<file path="src/rtl/hash_digest_drain_pkg.sv">
// Shared constants and types for the hash digest drain: FSM encoding and digest geometry.
package hash_digest_drain_pkg;

  localparam int LANES_DEF     = 4;
  localparam int N_DIGESTS_DEF = 3;
  localparam int LANE_W        = 64;
  localparam int WORD_W        = 32;
  localparam int DIGEST_W      = 256;
  localparam int WORD_IDX_W    = $clog2(DIGEST_W / WORD_W);

  typedef enum logic [1:0] {
    ST_IDLE  = 2'd0,
    ST_FETCH = 2'd1,
    ST_SEND  = 2'd2,
    ST_DONE  = 2'd3
  } state_t;

endpackage

</file>
<file path="src/rtl/hash_digest_drain_word_mux.sv">
// Selects one 32-bit word of the captured digest; word 0 is the low half of lane 0.
module digest_word_mux
  import hash_digest_drain_pkg::*;
(
  input  logic [DIGEST_W-1:0]   buffer,
  input  logic [WORD_IDX_W-1:0] word_idx,
  output logic [WORD_W-1:0]     word
);

  always_comb begin
    word = buffer[WORD_W*word_idx +: WORD_W];
  end

endmodule

</file>
<file path="src/rtl/hash_digest_drain.sv">
// Copies each finished sponge digest lane by lane into a local buffer, then streams it out
// as 32-bit words over a valid/ready port until N_DIGESTS digests have been drained.
module hash_digest_drain
  import hash_digest_drain_pkg::*;
#(
  parameter int N_DIGESTS = N_DIGESTS_DEF,
  parameter int LANES     = LANES_DEF
) (
  input  logic              clk,
  input  logic              ovr_rst1,
  input  logic              hash_ans,
  input  logic              hash_fin,
  input  logic [LANE_W-1:0] lane_in,
  output logic [1:0]        lane_sel,
  output logic [WORD_W-1:0] out_data,
  output logic              out_valid,
  input  logic              out_ready,
  output logic              busy,
  output logic [1:0]        digest_cnt,
  output logic              all_done,
  output logic              overrun,
  output state_t            state_dbg
);

  // Handshake: a word transfers on a rising edge where out_valid && out_ready; while
  // out_valid is high and out_ready low, out_data and out_valid do not change.

  localparam logic [1:0]            LAST_LANE = 2'(LANES - 1);
  localparam logic [WORD_IDX_W-1:0] LAST_WORD = WORD_IDX_W'(2 * LANES - 1);
  localparam logic [1:0]            N_CNT     = 2'(N_DIGESTS);

  state_t                state_q, state_d;
  logic [1:0]            lane_cnt;
  logic [WORD_IDX_W-1:0] word_cnt;
  logic [DIGEST_W-1:0]   buffer;
  logic [WORD_W-1:0]     mux_word;
  logic                  handshake;
  logic                  last_hs;
  logic                  overrun_set;

  assign handshake = (state_q == ST_SEND) && out_ready;
  assign last_hs   = handshake && (word_cnt == LAST_WORD);

  // Strobes while draining are dropped; an early finish in IDLE is flagged the same way.
  assign overrun_set = (hash_ans && ((state_q == ST_FETCH) || (state_q == ST_SEND))) ||
                       (hash_fin && (state_q == ST_IDLE) && (digest_cnt < N_CNT));

  always_ff @(posedge clk or posedge ovr_rst1) begin
    if (ovr_rst1) begin
      state_q <= ST_IDLE;
    end else begin
      state_q <= state_d;
    end
  end

  always_comb begin
    state_d = state_q;
    case (state_q)
      ST_IDLE:  if (hash_ans) state_d = ST_FETCH;
      ST_FETCH: if (lane_cnt == LAST_LANE) state_d = ST_SEND;
      ST_SEND: begin
        if (last_hs) begin
          state_d = (digest_cnt + 2'd1 == N_CNT) ? ST_DONE : ST_IDLE;
        end
      end
      ST_DONE:  state_d = ST_DONE;
      default:  state_d = ST_IDLE;
    endcase
  end

  always_comb begin
    out_valid = (state_q == ST_SEND);
    busy      = (state_q == ST_FETCH) || (state_q == ST_SEND);
    all_done  = (state_q == ST_DONE);
    lane_sel  = (state_q == ST_FETCH) ? lane_cnt : 2'd0;
    out_data  = (state_q == ST_SEND) ? mux_word : '0;
    state_dbg = state_q;
  end

  always_ff @(posedge clk or posedge ovr_rst1) begin
    if (ovr_rst1) begin
      lane_cnt   <= '0;
      word_cnt   <= '0;
      digest_cnt <= '0;
      overrun    <= 1'b0;
    end else begin
      case (state_q)
        ST_IDLE: begin
          lane_cnt <= '0;
          word_cnt <= '0;
        end
        ST_FETCH: begin
          lane_cnt <= (lane_cnt == LAST_LANE) ? 2'd0 : lane_cnt + 2'd1;
          word_cnt <= '0;
        end
        ST_SEND: begin
          if (handshake) begin
            word_cnt <= (word_cnt == LAST_WORD) ? '0 : word_cnt + 1'b1;
          end
          if (last_hs && (digest_cnt != N_CNT)) begin
            digest_cnt <= digest_cnt + 2'd1;
          end
        end
        default: begin
          lane_cnt <= '0;
          word_cnt <= '0;
        end
      endcase
      if (overrun_set) begin
        overrun <= 1'b1;
      end
    end
  end

  // Capture storage only; its contents are never observable outside SEND.
  always_ff @(posedge clk) begin
    if (state_q == ST_FETCH) begin
      buffer[LANE_W*lane_cnt +: LANE_W] <= lane_in;
    end
  end

  digest_word_mux u_word_mux (
    .buffer   (buffer),
    .word_idx (word_cnt),
    .word     (mux_word)
  );

endmodule

</file>
<file path="config.mk">
export PLATFORM = asap7
export DESIGN_NAME = hash_digest_drain
export DESIGN_NICKNAME = d
export VERILOG_FILES = /design/src/rtl/hash_digest_drain_pkg.sv /design/src/rtl/hash_digest_drain_word_mux.sv /design/src/rtl/hash_digest_drain.sv
export SDC_FILE = /design/constraint.sdc
export NUM_CORES = 1
export LEC_CHECK = 0
export ABC_AREA = 1
export BUFFER_PORTS_ARGS = -buffer_cell BUFx2_ASAP7_75t_R
export CORE_MARGIN = 3
export CORE_UTILIZATION = 25
export CORNER = TC
export CTS_CLUSTER_DIAMETER = 15
export DETAILED_ROUTE_END_ITERATION = 8
export PLACE_DENSITY = 0.44
export SYNTH_ARGS = -nofsm -noshare
export SYNTH_HDL_FRONTEND = slang
export SYNTH_SLANG_ARGS = --single-unit
</file>
<file path="constraint.sdc">
# times in ps, capacitances in fF
create_clock -name clk -period 600 [get_ports clk]
set_input_delay 60 -clock clk [delete_from_list [all_inputs] [get_ports clk]]
set_output_delay 60 -clock clk [all_outputs]
set_load 5 [all_outputs]
</file>
* Word-level counts from Yosys, hierarchy flattened *
Index checks and enable logic that the tools add are counted.

storage, ports and cells
  output and inout port bits = 42
  bits of input ports = 69
  register bits = 266
  word-level logic and storage cells = 49

operators by class
  muxes and demuxes = 13
  $lt $le $gt $ge = 1
  reductions and logical operators = 11
  $add $sub $neg = 4
  equality and inequality tests = 11
  shift operators = 3

operator list
  operator                   number
  $bwmux 256                 1
  $shift 64x34->256 const A  1
  $shiftx 256x9->32          1
  $shiftx 64x34->256         1
  $neg 8->34                 1
  $mux 32                    1
  $mux 2                     6
  $mux 3                     3
  $eq 2x2->1 const B         4
  $pmux 2 s4                 1
  $logic_and 1x1->1          6
  $ne 2x2->1 const B         3
  $add 2x1->2 const B        2
  $ne 2x1->1 const B         2
  $pmux 2 s2                 1
  $add 3x1->3 const B        1
  $eq 3x3->1 const B         1
  $reduce_and 3->1           1
  $eq 2x1->1 const B         1
  $logic_not 2->1            1
  $logic_or 1x1->1           2
  $lt 2x2->1 const B         1
  $reduce_and 2->1           1

* Depth between registers and ports, before layout *
Gate-level depths: netlist of the first run.

  depth after elaboration = 5
  mapped depth = 8
  gate-level depth less buffers = 6

* Cells and area by module *
A second synthesis of the first run with hierarchy kept.

second synthesis, totals
  cells, all modules = 1784
  area total of the unflattened synthesis = 216.003 um^2

modules (own cells, without submodules)
  module             cells an instance  seq. area each (um^2)  instances  area each (um^2)
  hash_digest_drain  1252               78.440                 1          160.001
  digest_word_mux    532                0.000                  1          56.002

* Worst setup path after synthesis of the first run *
Ideal clock, no wire load.

  path kind = register -> output
  start = register state_q[1], in the netlist state_dbg[1]
  end = output out_data[10]
  path slack = 280.7 ps
  arrival time = 259.3 ps
  cell stages (with the launch flop) = 7
  data required time = 540.0 ps
  path buffers = 1
  cells stage by stage = DFFASRHQNx1 -> INVx5 -> NAND2x1 -> NOR2x1 -> BUFx3 -> OAI21x1 -> NAND2x1

between the ends
  longest elaborated chain between the ends = 2

ends and longest elaborated chain
  what                    RTL line                 RTL
  start, declared         hash_digest_drain.sv:32  state_t state_q, state_d;
  start signal, assigned  hash_digest_drain.sv:52  state_q <= state_d;
  $eq 2x2->1              hash_digest_drain.sv:76  out_data = (state_q == ST_SEND) ? mux_word : '0;
  $mux 32                 hash_digest_drain.sv:76
  end, declared           hash_digest_drain.sv:15  output logic [WORD_W-1:0] out_data,

Every way passes these cells.

* Worst setup path after layout of the first run *
  start = register word_cnt[0]
  end = output out_data[26]

between the ends
  longest elaborated chain between the ends = 2

ends and longest elaborated chain
  what                    RTL line                          RTL
  start, declared         hash_digest_drain.sv:34           logic [WORD_IDX_W-1:0] word_cnt;
  start signal, assigned  hash_digest_drain.sv:98           word_cnt <= (word_cnt == LAST_WORD) ? '0 : word_cnt + 1'b1;
  $shiftx 256x9->32       hash_digest_drain_word_mux.sv:11  word = buffer[WORD_W*word_idx +: WORD_W];
  $mux 32                 hash_digest_drain.sv:76

Every way passes these cells.

==> results by group, run 1 <==
Status
  • Status: finished clean

STA
  • Slew at the pin closest to its max-slew limit: 218 ps
  • Minimum clock period: 506 ps
  • Final period util: 0.844
  • Final Max Slew Viols: 0
  • Fmax achieved: 1980 MHz
  • Final setup skew: 7.67 ps
  • Fin Setup TNS: 0 ps
  • Worst setup margin: 93.9 ps
  • Rel. slew slack: 0.319
  • RSZ-0062 raised after global routing: false
  • Final setup violation count: 0
  • Final Hold Fails: 0

Min path
  • Min-Delay Path Class: input port to register

Floorplan
  • Core ar.: 767 um2
  • Die Span Y: 33.9 um
  • Die width: 33.9 um
  • Full die area: 0.00115 mm2
  • Initial core utilization: 0.254
  • IO Pins: 111
  • Cell Rows: 102

Place
  • Post-DP HPWL: 2970 um
  • DP Area: 205 um2
  • Final RePlAce weighted congestion: 0.519
  • Port Buffers: 110
  • Post-Place Setup Slack: 190 ps
  • Inst Count DP: 1830

Layout
  • Antenna Cells: 0
  • Filler instances: 3518
  • Non-Filler Instances: 1928
  • NumNets Final: 1729
  • Register area: 78.4 um2
  • Share of cells above drive strength 1: 0.242
  • Multi-input gate area: 99.7 um2
  • Post-route cell area: 217 um2
  • Area Growth Syn to Fin: 11.4%

Worst setup path
  • Critical Path RT: 540 ps
  • Origin of the worst setup path: word_cnt[0]
  • R2R Path End: buffer[241]
  • Critical path endpoint: out_data[26]
  • Critical path data arrival time: 446 ps
  • Worst setup EP type: output port
  • Crit path max fanout: 56
  • Setup CP Type: register to output port
  • Worst Reg-to-Reg Cells: 6
  • Reg2reg setup slack: 191 ps
  • FF-to-FF Start: state_dbg[1]
  • CP Launch Type: register

Yosys
  • Yosys top cell area share: 0.383
  • Adder-cell share of the synthesized area: 0
  • Main combinational cell family by area after synthesis: compound AO/OA/AOI/OAI gates
  • Mapped Area: 195 um2
  • Sequential fraction of the synthesis area: 0.402
  • Yosys Warn Count: 1
  • Seq cells post-synth: 266
  • Count of cell types in the netlist: 26
  • Xor/xnor cell area share of the yosys netlist: 0
  • Area leader, netlist: DFFHQNx1
  • Synth Instances: 1523
  • Top cells by area, synth: DFFHQNx1 38%, OAI21x1 14%, NOR2x1 10%, AO21x1 7.4%, NAND2x1 6.9%
  • Area share of and/or/nand/nor cells after synthesis: 0.244
  • Compound-gate portion of the synthesized area: 0.267
  • Synth Area per Inst: 0.128 um2

Pwr
  • Seq pwr share: 0.427
  • Leakage: 191 nW
  • Internal: 0.00172 W
  • Pwr/cell area: 12500 mW/mm2
  • Sw frac: 0.365
  • Combinational share of power: 0.402
  • Psw: 0.000993 W
  • Maximum vdd drop: 3470 uV
  • Clock power frac: 0.171

Clock network
  • CTS sink count: 266
  • Longest Clk Path Bufs: 3
  • Worst skew pair latency: 89 ps
  • CTS buffer count: 18
  • Hold_buf cts: 66
  • Post-CTS Setup Bufs: 0
  • Post-CTS sizing: 0
  • Worst-path clk slew: 16 ps
  • H-tree levels: 1
  • TritonCTS clock tree: built
  • Root Buffer: BUFx8

Global route
  • First-pass GRT wire length: 6540 um
  • Largest net degree at the start of global routing: 57
  • Vias in the first global route: 11500
  • Global Route Usage Sum: 0.0444
  • Total grt overflow: 0

Drt
  • Final wirelength: 4310 um
  • Via count: 12300
  • Routed Antenna Nets: 0
  • Wirelength per Cell: 2.23 um
  • Post-route DRC violation count: 0
  • DR iter-0 viols: 91
  • Initial DRT Pass Iterations: 4
  • Via density: 6.39

Run
  • MaxCap Viol Count: 0
## sequential cells by signal, summed over array words and instances, names as in the netlist
signal	flops
overrun	1
digest_cnt	2
word_cnt	3
buffer	256
state_dbg	2
lane_cnt	2
## cell type report
cell class / instances / area share
multi-input combinational: 1005 / 0.459
sequential: 266 / 0.361
timing repair buffer: 218 / 0.0797
clock buffer: 31 / 0.0353
tap: 256 / 0.0343
inverter: 141 / 0.0290
tie: 10 / 0.00201
clock inverter: 1 / 0.000469
## cell families (layout without fill, tap and decap cells)
logic type | count (synthesis) | count (layout)
AND/OR/NAND/NOR | 510 | 510
AO/OA/AOI/OAI | 495 | 495
flip-flops | 266 | 266
buffers and inverters | 251 | 391
other | 1 | 10
## worst min path at each step
stage / startpoint / end / cells after the start
6_report: lane_in[56] / buffer[184] / 3
5_1_grt: lane_in[56] / buffer[184] / 3
4_1_cts: ovr_rst1 / overrun / 3
3_5_place_dp: buffer[138] / buffer[138] / 1
3_3_place_gp: buffer[147] / buffer[147] / 1
2_1_floorplan: buffer[146] / buffer[146] / 1
## critical path, cell delays in order (launching register included)
cell and delay [ps]:
DFFASRHQNx1 141, BUFx10 73, AND2x2 41, NOR2x1 13
OAI21x1 12, NAND2x1 18, BUFx2 29
## synth_stat cells
library cell,n
DFFHQNx1,256
NOR2x1,234
OAI21x1,229
AO21x1,165
NAND2x1,155
INVx1,137
OA21x2,66
BUFx2,53
NAND2x2,48
AND3x1,36
AND2x2,34
BUFx3,34
AOI21x1,33
DFFASRHQNx1,10
BUFx4f,8
BUFx12f,7
BUFx6f,6
INVx2,3
BUFx4,2
AND3x4,1
AOI211x1,1
AOI22x1,1
INVx5,1
NOR2x2,1
NOR3x1,1
TIEHIx1,1
## through the flow
stage | hold WS, ps | power, W | util
after global placement | 50.6 | 0.00228 | 0.267
after CTS | 0.115 | 0.00275 | 0.283
final | 6.44 | 0.00272 | 0.283
after floorplan | 49.2 | 0.00213 | -
after detailed placement | 50.9 | 0.00228 | 0.267
after global routing | 1.61 | 0.00283 | 0.283
## metal layers
metal	routed length [um]	global-route usage	vias to the layer above	share of wire
M1	-	-	5126	-
M2	1920	0.106	6739	0.45
M3	1940	0.0845	348	0.45
M4	294	0.0146	106	0.068
M5	147	0.0109	0	0.034
M6	0	0	0	0
M7	0	0	-	0
## power groups by stage
| stage | sequential, W | clock, W | combinational, W |
|---|---|---|---|
| 4_1_cts | 0.00116 | 0.000477 | 0.00111 |
| 5_1_grt | 0.00118 | 0.000492 | 0.00116 |
| 3_3_place_gp | 0.00118 | 0 | 0.00110 |
| 3_5_place_dp | 0.00118 | 0 | 0.00110 |
| 6_report | 0.00116 | 0.000464 | 0.00109 |
| 2_1_floorplan | 0.00116 | 0 | 0.000972 |
## cell usage in the layout, fill, tap and decap left out
cell type    count
AND2x2          34
AND3x1          36
AND3x4           1
AO21x1         165
AOI211x1         1
AOI21x1         33
AOI22x1          1
BUFx10           6
BUFx16f         16
BUFx2          179
BUFx24           1
BUFx3           29
BUFx4f           3
BUFx6f          12
BUFx8            3
DFFASRHQNx1     10
DFFHQNx1       256
INVx1          137
INVx2            2
INVx4            1
INVx5            2
NAND2x1        155
NAND2x2         48
NOR2x1         234
NOR2x2           1
NOR3x1           1
OA21x2          66
OAI21x1        229
TIEHIx1         10
(Power assumes the default switching activity.)
==> run 2, diff against run 1 <==
Settings changed: PLACE_DENSITY 0.44 to 0.45.
Clock period 600 ps to 450 ps, I/O delays scaled along.
==> results by group, run 2 (synthesized netlist as in run 1, its figures left out) <==
Clock network
  • TritonCTS clock tree: built (unchanged)
  • H-tree levels: 1 (unchanged)
  • Worst-path clk slew: 18 ps (was 16 ps)
  • Longest Clk Path Bufs: 3 (unchanged)
  • Root Buffer: BUFx8 (unchanged)
  • CTS sink count: 266 (unchanged)
  • CTS buffer count: 18 (unchanged)
  • Worst skew pair latency: 90 ps (was 89 ps)

Drt
  • Routed Antenna Nets: 0 (unchanged)
  • Wirelength per Cell: 2.20 um (was 2.23 um)
  • Initial DRT Pass Iterations: 4 (unchanged)
  • DR iter-0 viols: 227 (was 91)
  • Final wirelength: 4390 um (was 4310 um)
  • Post-route DRC violation count: 0 (unchanged)
  • Via count: 12700 (was 12300)
  • Via density: 6.37 (was 6.39)

Global route
  • First-pass GRT wire length: 6620 um (was 6540 um)
  • Vias in the first global route: 11700 (was 11500)
  • Largest net degree at the start of global routing: 122 (was 57)
  • Global Route Usage Sum: 0.0450 (was 0.0444)
  • Total grt overflow: 0 (unchanged)

Place
  • DP Area: 206 um2 (was 205 um2)
  • Post-DP HPWL: 2980 um (was 2970 um)
  • Port Buffers: 110 (unchanged)
  • Final RePlAce weighted congestion: 0.518 (was 0.519)

STA
  • Minimum clock period: 432 ps
  • RSZ-0062 raised after global routing: false (unchanged)
  • Final Max Slew Viols: 0 (unchanged)
  • Final setup skew: 9.20 ps (was 7.67 ps)
  • Fin Setup TNS: 0 ps (unchanged)
  • Slew at the pin closest to its max-slew limit: 167 ps (was 218 ps)
  • Fmax achieved: 2320 MHz
  • Rel. slew slack: 0.478 (was 0.319)
  • Final Hold Fails: 0 (unchanged)
  • Final setup violation count: 0 (unchanged)
  • Final period util: 0.959

Layout
  • Top Registers: buffer x256, word_cnt x3 (unchanged)
  • Multi-input gate area: 99.9 um2 (was 99.7 um2)
  • Filler instances: 3582 (was 3518)
  • Share of cells above drive strength 1: 0.272 (was 0.242)
  • Post-route core utilization: 0.291 (was 0.283)
  • Antenna Cells: 0 (unchanged)
  • Register area: 78.4 um2 (unchanged)
  • Max reg flops: 256 (unchanged)
  • Area Growth Syn to Fin: 14.4% (was 11.4%)
  • NumNets Final: 1799 (was 1729)
  • Post-route cell area: 223 um2 (was 217 um2)
  • Largest Register: buffer (unchanged)
  • Most common cell after layout, fill and taps aside: DFFHQNx1 (unchanged)
  • Most frequent cells in the layout: 256 x DFFHQNx1, 245 x BUFx2, 234 x NOR2x1 (was 256 x DFFHQNx1, 234 x NOR2x1, 229 x OAI21x1)

Worst setup path
  • CP cell instances: BUFx24 > AND2x4 > NOR2x1 > OAI21x1 > NAND2x1 > BUFx2 (was BUFx10 > AND2x2 > NOR2x1 > OAI21x1 > NAND2x1 > BUFx2)
  • R2R Path End: buffer[113] (was buffer[241])
  • FF-to-FF Start: state_dbg[0] (was state_dbg[1])
  • Worst Reg-to-Reg Cells: 6 (unchanged)
  • Origin of the worst setup path: word_cnt[0] (unchanged)
  • Setup CP Type: register to output port (unchanged)
  • Buf/Inv on CP: 2 (unchanged)
  • Critical path endpoint: out_data[19] (was out_data[26])
  • Critical Path RT: 405 ps (was 540 ps)
  • Crit path max fanout: 121 (was 56)
  • Worst path slowest cell: DFFASRHQNx1 (unchanged)
  • Crit-path max cell delay: 76 ps (was 141 ps)
  • CP Launch Type: register (unchanged)
  • Crit path depth: 6 (unchanged)
  • Worst setup EP type: output port (unchanged)
  • Worst path top cell family by delay: simple AND/OR/NAND/NOR gates (was flip-flops)
  • Reg2reg setup slack: 91 ps (was 191 ps)
  • Critical path data arrival time: 387 ps (was 446 ps)

Floorplan
  • Core ar.: 767 um2 (unchanged)
  • Cell Rows: 102 (unchanged)
  • Full die area: 0.00115 mm2 (unchanged)
  • IO Pins: 111 (unchanged)
  • Die Span Y: 33.9 um (unchanged)
  • Die width: 33.9 um (unchanged)
  • Initial core utilization: 0.254 (unchanged)

Status
  • Status: finished clean (unchanged)

Pwr
  • Maximum vdd drop: 3750 uV (was 3470 uV)
  • Leakage: 198 nW (was 191 nW)
  • Pwr/cell area: 16200 mW/mm2 (was 12500 mW/mm2)

Min path
  • Min-Delay Path Class: input port to register (unchanged)

Run
  • MaxCap Viol Count: 0 (unchanged)
==> run 2: tightest hold or removal path, cell delays in order <==
cell and delay [ps]:
BUFx2 16, BUFx2 22, AO21x1 22
==> run 2: layout make-up <==
| class | instances | share of cell area |
|---|---|---|
| Clock buffer | 28 | 0.0304 |
| Clock inverter | 3 | 0.00320 |
| Inverter | 141 | 0.0282 |
| Multi-Input combinational cell | 1005 | 0.447 |
| Sequential cell | 266 | 0.351 |
| Tap cell | 256 | 0.0334 |
| Tie cell | 10 | 0.00196 |
| Timing Repair Buffer | 288 | 0.104 |
==> run 2: timing repair <==
item / CTS / global route
endpoints found under the setup margin: 0 / 27
hold endpoints to repair: 263 / 3
hold buffers: 130 / 3
setup buffers: 0 / 3
resized for setup: 0 / 5
==> run 2: metrics by stage <==
stage / instances / power, W / hold WS [ps] / worst slack (ps)
after CTS: 1991 / 0.00365 / 0.0287 / 2.53
after global routing: 1997 / 0.00377 / 0.179 / 2.47
final: 1997 / 0.00362 / 2.03 / 18.3
after detailed placement: 1830 / 0.00305 / 50.9 / 92.2
after floorplan: 1532 / 0.00284 / 44.6 / 146
after global placement: 1830 / 0.00304 / 50.6 / 98.9
==> run 2: report_power, final <==
group          switching (W)  total, W  internal, W
clock               0.000266  0.000580     0.000314
sequential          0.000223   0.00154      0.00132
combinational       0.000843   0.00150     0.000654
total                0.00133   0.00362      0.00228
==> run 2: worst min-delay path by stage <==
| stage | to | start | cells after the start |
|---|---|---|---|
| after detailed placement | buffer[158] | buffer[158] | 1 |
| final | buffer[193] | lane_in[1] | 3 |
| after global placement | buffer[131] | buffer[131] | 1 |
| after floorplan | digest_cnt[0] | ovr_rst1 | 1 |
| after CTS | word_cnt[0] | out_ready | 4 |
| after global routing | buffer[229] | lane_in[37] | 3 |
==> run 2: metal layers <==
layer / GRT usage / wire length, um / vias to the layer above / share of wire
M7: 0 / 0 / - / 0
M6: 0 / 0 / 0 / 0
M5: 0.0119 / 162 / 0 / 0.037
M4: 0.0138 / 276 / 97 / 0.063
M3: 0.0859 / 2010 / 341 / 0.46
M2: 0.107 / 1940 / 7020 / 0.44
M1: - / - / 5265 / -
==> run 3, diff against run 2 <==
Settings changed: CORE_MARGIN 3 to not set.
==> results by group, run 3 (synthesized netlist as in run 1, its figures left out) <==
Status
  • Status: complete, but fails checks (was finished clean)
  • Failing checks: negative setup slack

Drt
  • Initial DRT Pass Iterations: 3 (was 4)
  • DR iter-0 viols: 155 (was 227)
  • Via count: 12600 (was 12700)
  • Wirelength per Cell: 2.05 um (was 2.20 um)
  • Post-route DRC violation count: 0 (unchanged)
  • Final wirelength: 4110 um (was 4390 um)
  • Via density: 6.29 (was 6.37)
  • Routed Antenna Nets: 0 (unchanged)

Layout
  • Max reg flops: 256 (unchanged)
  • Filler instances: 3613 (was 3582)
  • Most common cell after layout, fill and taps aside: DFFHQNx1 (unchanged)
  • Share of cells above drive strength 1: 0.274 (was 0.272)
  • Antenna Cells: 0 (unchanged)
  • Register area: 78.4 um2 (unchanged)
  • Post-route core utilization: 0.289 (was 0.291)
  • Top Registers: buffer x256, word_cnt x3 (unchanged)
  • Largest Register: buffer (unchanged)
  • Most frequent cells in the layout: 256 x DFFHQNx1, 247 x BUFx2, 234 x NOR2x1 (was 256 x DFFHQNx1, 245 x BUFx2, 234 x NOR2x1)
  • Area Growth Syn to Fin: 14.8% (was 14.4%)
  • Multi-input gate area: 100 um2 (was 99.9 um2)
  • NumNets Final: 1804 (was 1799)

Worst setup path
  • FF-to-FF Start: state_dbg[1] (was state_dbg[0])
  • Crit-path max cell delay: 71 ps (was 76 ps)
  • Worst path slowest cell: DFFASRHQNx1 (unchanged)
  • Setup CP Type: register to output port (unchanged)
  • Reg2reg setup slack: 109 ps (was 91 ps)
  • Crit path depth: 6 (unchanged)
  • CP Launch Type: register (unchanged)
  • Worst path top cell family by delay: simple AND/OR/NAND/NOR gates (unchanged)
  • Critical Path RT: 405 ps (about the same)
  • Origin of the worst setup path: word_cnt[0] (unchanged)
  • R2R Path End: buffer[103] (was buffer[113])
  • Buf/Inv on CP: 2 (unchanged)
  • Critical path endpoint: out_data[12] (was out_data[19])
  • Worst Reg-to-Reg Cells: 6 (unchanged)
  • CP cell instances: BUFx24 > AND2x4 > NOR2x1 > OAI21x1 > NAND2x1 > BUFx3 (was BUFx24 > AND2x4 > NOR2x1 > OAI21x1 > NAND2x1 > BUFx2)
  • Worst setup EP type: output port (unchanged)
  • Critical path data arrival time: 417 ps (was 387 ps)
  • Crit path max fanout: 116 (was 121)

STA
  • Final setup violation count: 4 (was 0)
  • Final Max Slew Viols: 0 (unchanged)
  • Final setup skew: 7.17 ps (was 9.20 ps)
  • Fmax achieved: 2160 MHz (was 2320 MHz)
  • Fin Setup TNS: -34.8 ps (was 0 ps)
  • RSZ-0062 raised after global routing: true (was false)
  • Final period util: 1.03 (was 0.959)
  • Rel. slew slack: 0.142 (was 0.478)
  • Slew at the pin closest to its max-slew limit: 275 ps (was 167 ps)
  • Worst setup margin: -12.4 ps (was 18.3 ps)
  • Minimum clock period: 462 ps (was 432 ps)
  • Final Hold Fails: 0 (unchanged)

Run
  • MaxCap Viol Count: 0 (unchanged)

Clock network
  • H-tree levels: 1 (unchanged)
  • Longest Clk Path Bufs: 3 (unchanged)
  • Worst skew pair latency: 87 ps (was 90 ps)
  • Root Buffer: BUFx8 (unchanged)
  • CTS sink count: 266 (unchanged)
  • CTS buffer count: 19 (was 18)
  • TritonCTS clock tree: built (unchanged)
  • Worst-path clk slew: 17 ps (was 18 ps)

Min path
  • Min-Delay Path Class: input port to register (unchanged)
  • Hold path depth: 4 (was 3)

Floorplan
  • Initial core utilization: 0.252 (was 0.254)
  • IO Pins: 111 (unchanged)
  • Die width: 29.9 um (was 33.9 um)
  • Cell Rows: 103 (was 102)
  • Core ar.: 775 um2 (was 767 um2)
  • Die Span Y: 29.9 um (was 33.9 um)
  • Full die area: 896 um2 (was 0.00115 mm2)

Place
  • Port Buffers: 110 (unchanged)
  • Final RePlAce weighted congestion: 0.525 (was 0.518)
  • Post-DP HPWL: 2640 um (was 2980 um)

Global route
  • Largest net degree at the start of global routing: 117 (was 122)
  • First-pass GRT wire length: 6370 um (was 6620 um)
  • Vias in the first global route: 12000 (was 11700)
  • Total grt overflow: 0 (unchanged)
  • Global Route Usage Sum: 0.0553 (was 0.0450)

Pwr
  • Maximum vdd drop: 4260 uV (was 3750 uV)
  • Leakage: 199 nW (was 198 nW)
  • Pwr/cell area: 16300 mW/mm2 (was 16200 mW/mm2)
## run 3: area by class of cell
| class | count | share of cell area |
|---|---|---|
| repair buffers | 292 | 0.103 |
| inverters | 141 | 0.0281 |
| clock inverters | 3 | 0.00241 |
| clock buffers | 30 | 0.0332 |
| tie cells | 10 | 0.00195 |
| multi-input cells | 1005 | 0.447 |
| well taps | 258 | 0.0336 |
| flip-flops and latches | 266 | 0.350 |
## run 3: worst min-delay path by stage
stage / from / endpoint / slack, ps
3_5_place_dp: buffer[139] / buffer[139] / 51
4_1_cts: lane_in[31] / buffer[159] / 0.2
3_3_place_gp: buffer[131] / buffer[131] / 51
2_1_floorplan: ovr_rst1 / digest_cnt[0] / 45
5_1_grt: lane_in[62] / buffer[190] / 0.02
6_report: lane_in[62] / buffer[190] / 5
## run 3: timing repair
| item | CTS | global route |
|---|---|---|
| hold buffers | 139 | 2 |
| endpoints found under the setup margin | 0 | 15 |
| setup buffers | 0 | 1 |
| endpoints found under the hold margin | 268 | 2 |
| gates resized for setup | 0 | 16 |
## run 3: layer usage
metal / vias to the layer above / routed length [um] / GRT usage
M1: 5276 / - / -
M2: 6920 / 1890 / 0.137
M3: 328 / 1920 / 0.109
M4: 88 / 188 / 0.0120
M5: 2 / 114 / 0.0102
M6: 0 / 0 / 0
M7: - / 0 / 0
## run 3: per-stage QoR
step	setup WS [ps]	hold WS (ps)	total power, W	cell area (um2)	cells
after floorplan	146	44.6	0.00284	196	1532
after global placement	117	50.6	0.00303	205	1830
after detailed placement	113	50.9	0.00304	205	1830
after CTS	14.7	0.161	0.00367	223	2002
after global routing	-9.79	0.0243	0.00380	224	2005
final	-12.4	5.00	0.00365	224	2005
## run 3: where the power goes
group	switching, W	internal [W]
logic	0.000837	0.000656
registers	0.000226	0.00132
clock network	0.000271	0.000345
## run 3: tightest hold or removal path, cell delays in order
cell and delay [ps]:
BUFx2 15, BUFx2 24, NAND2x2 15, OAI21x1 8
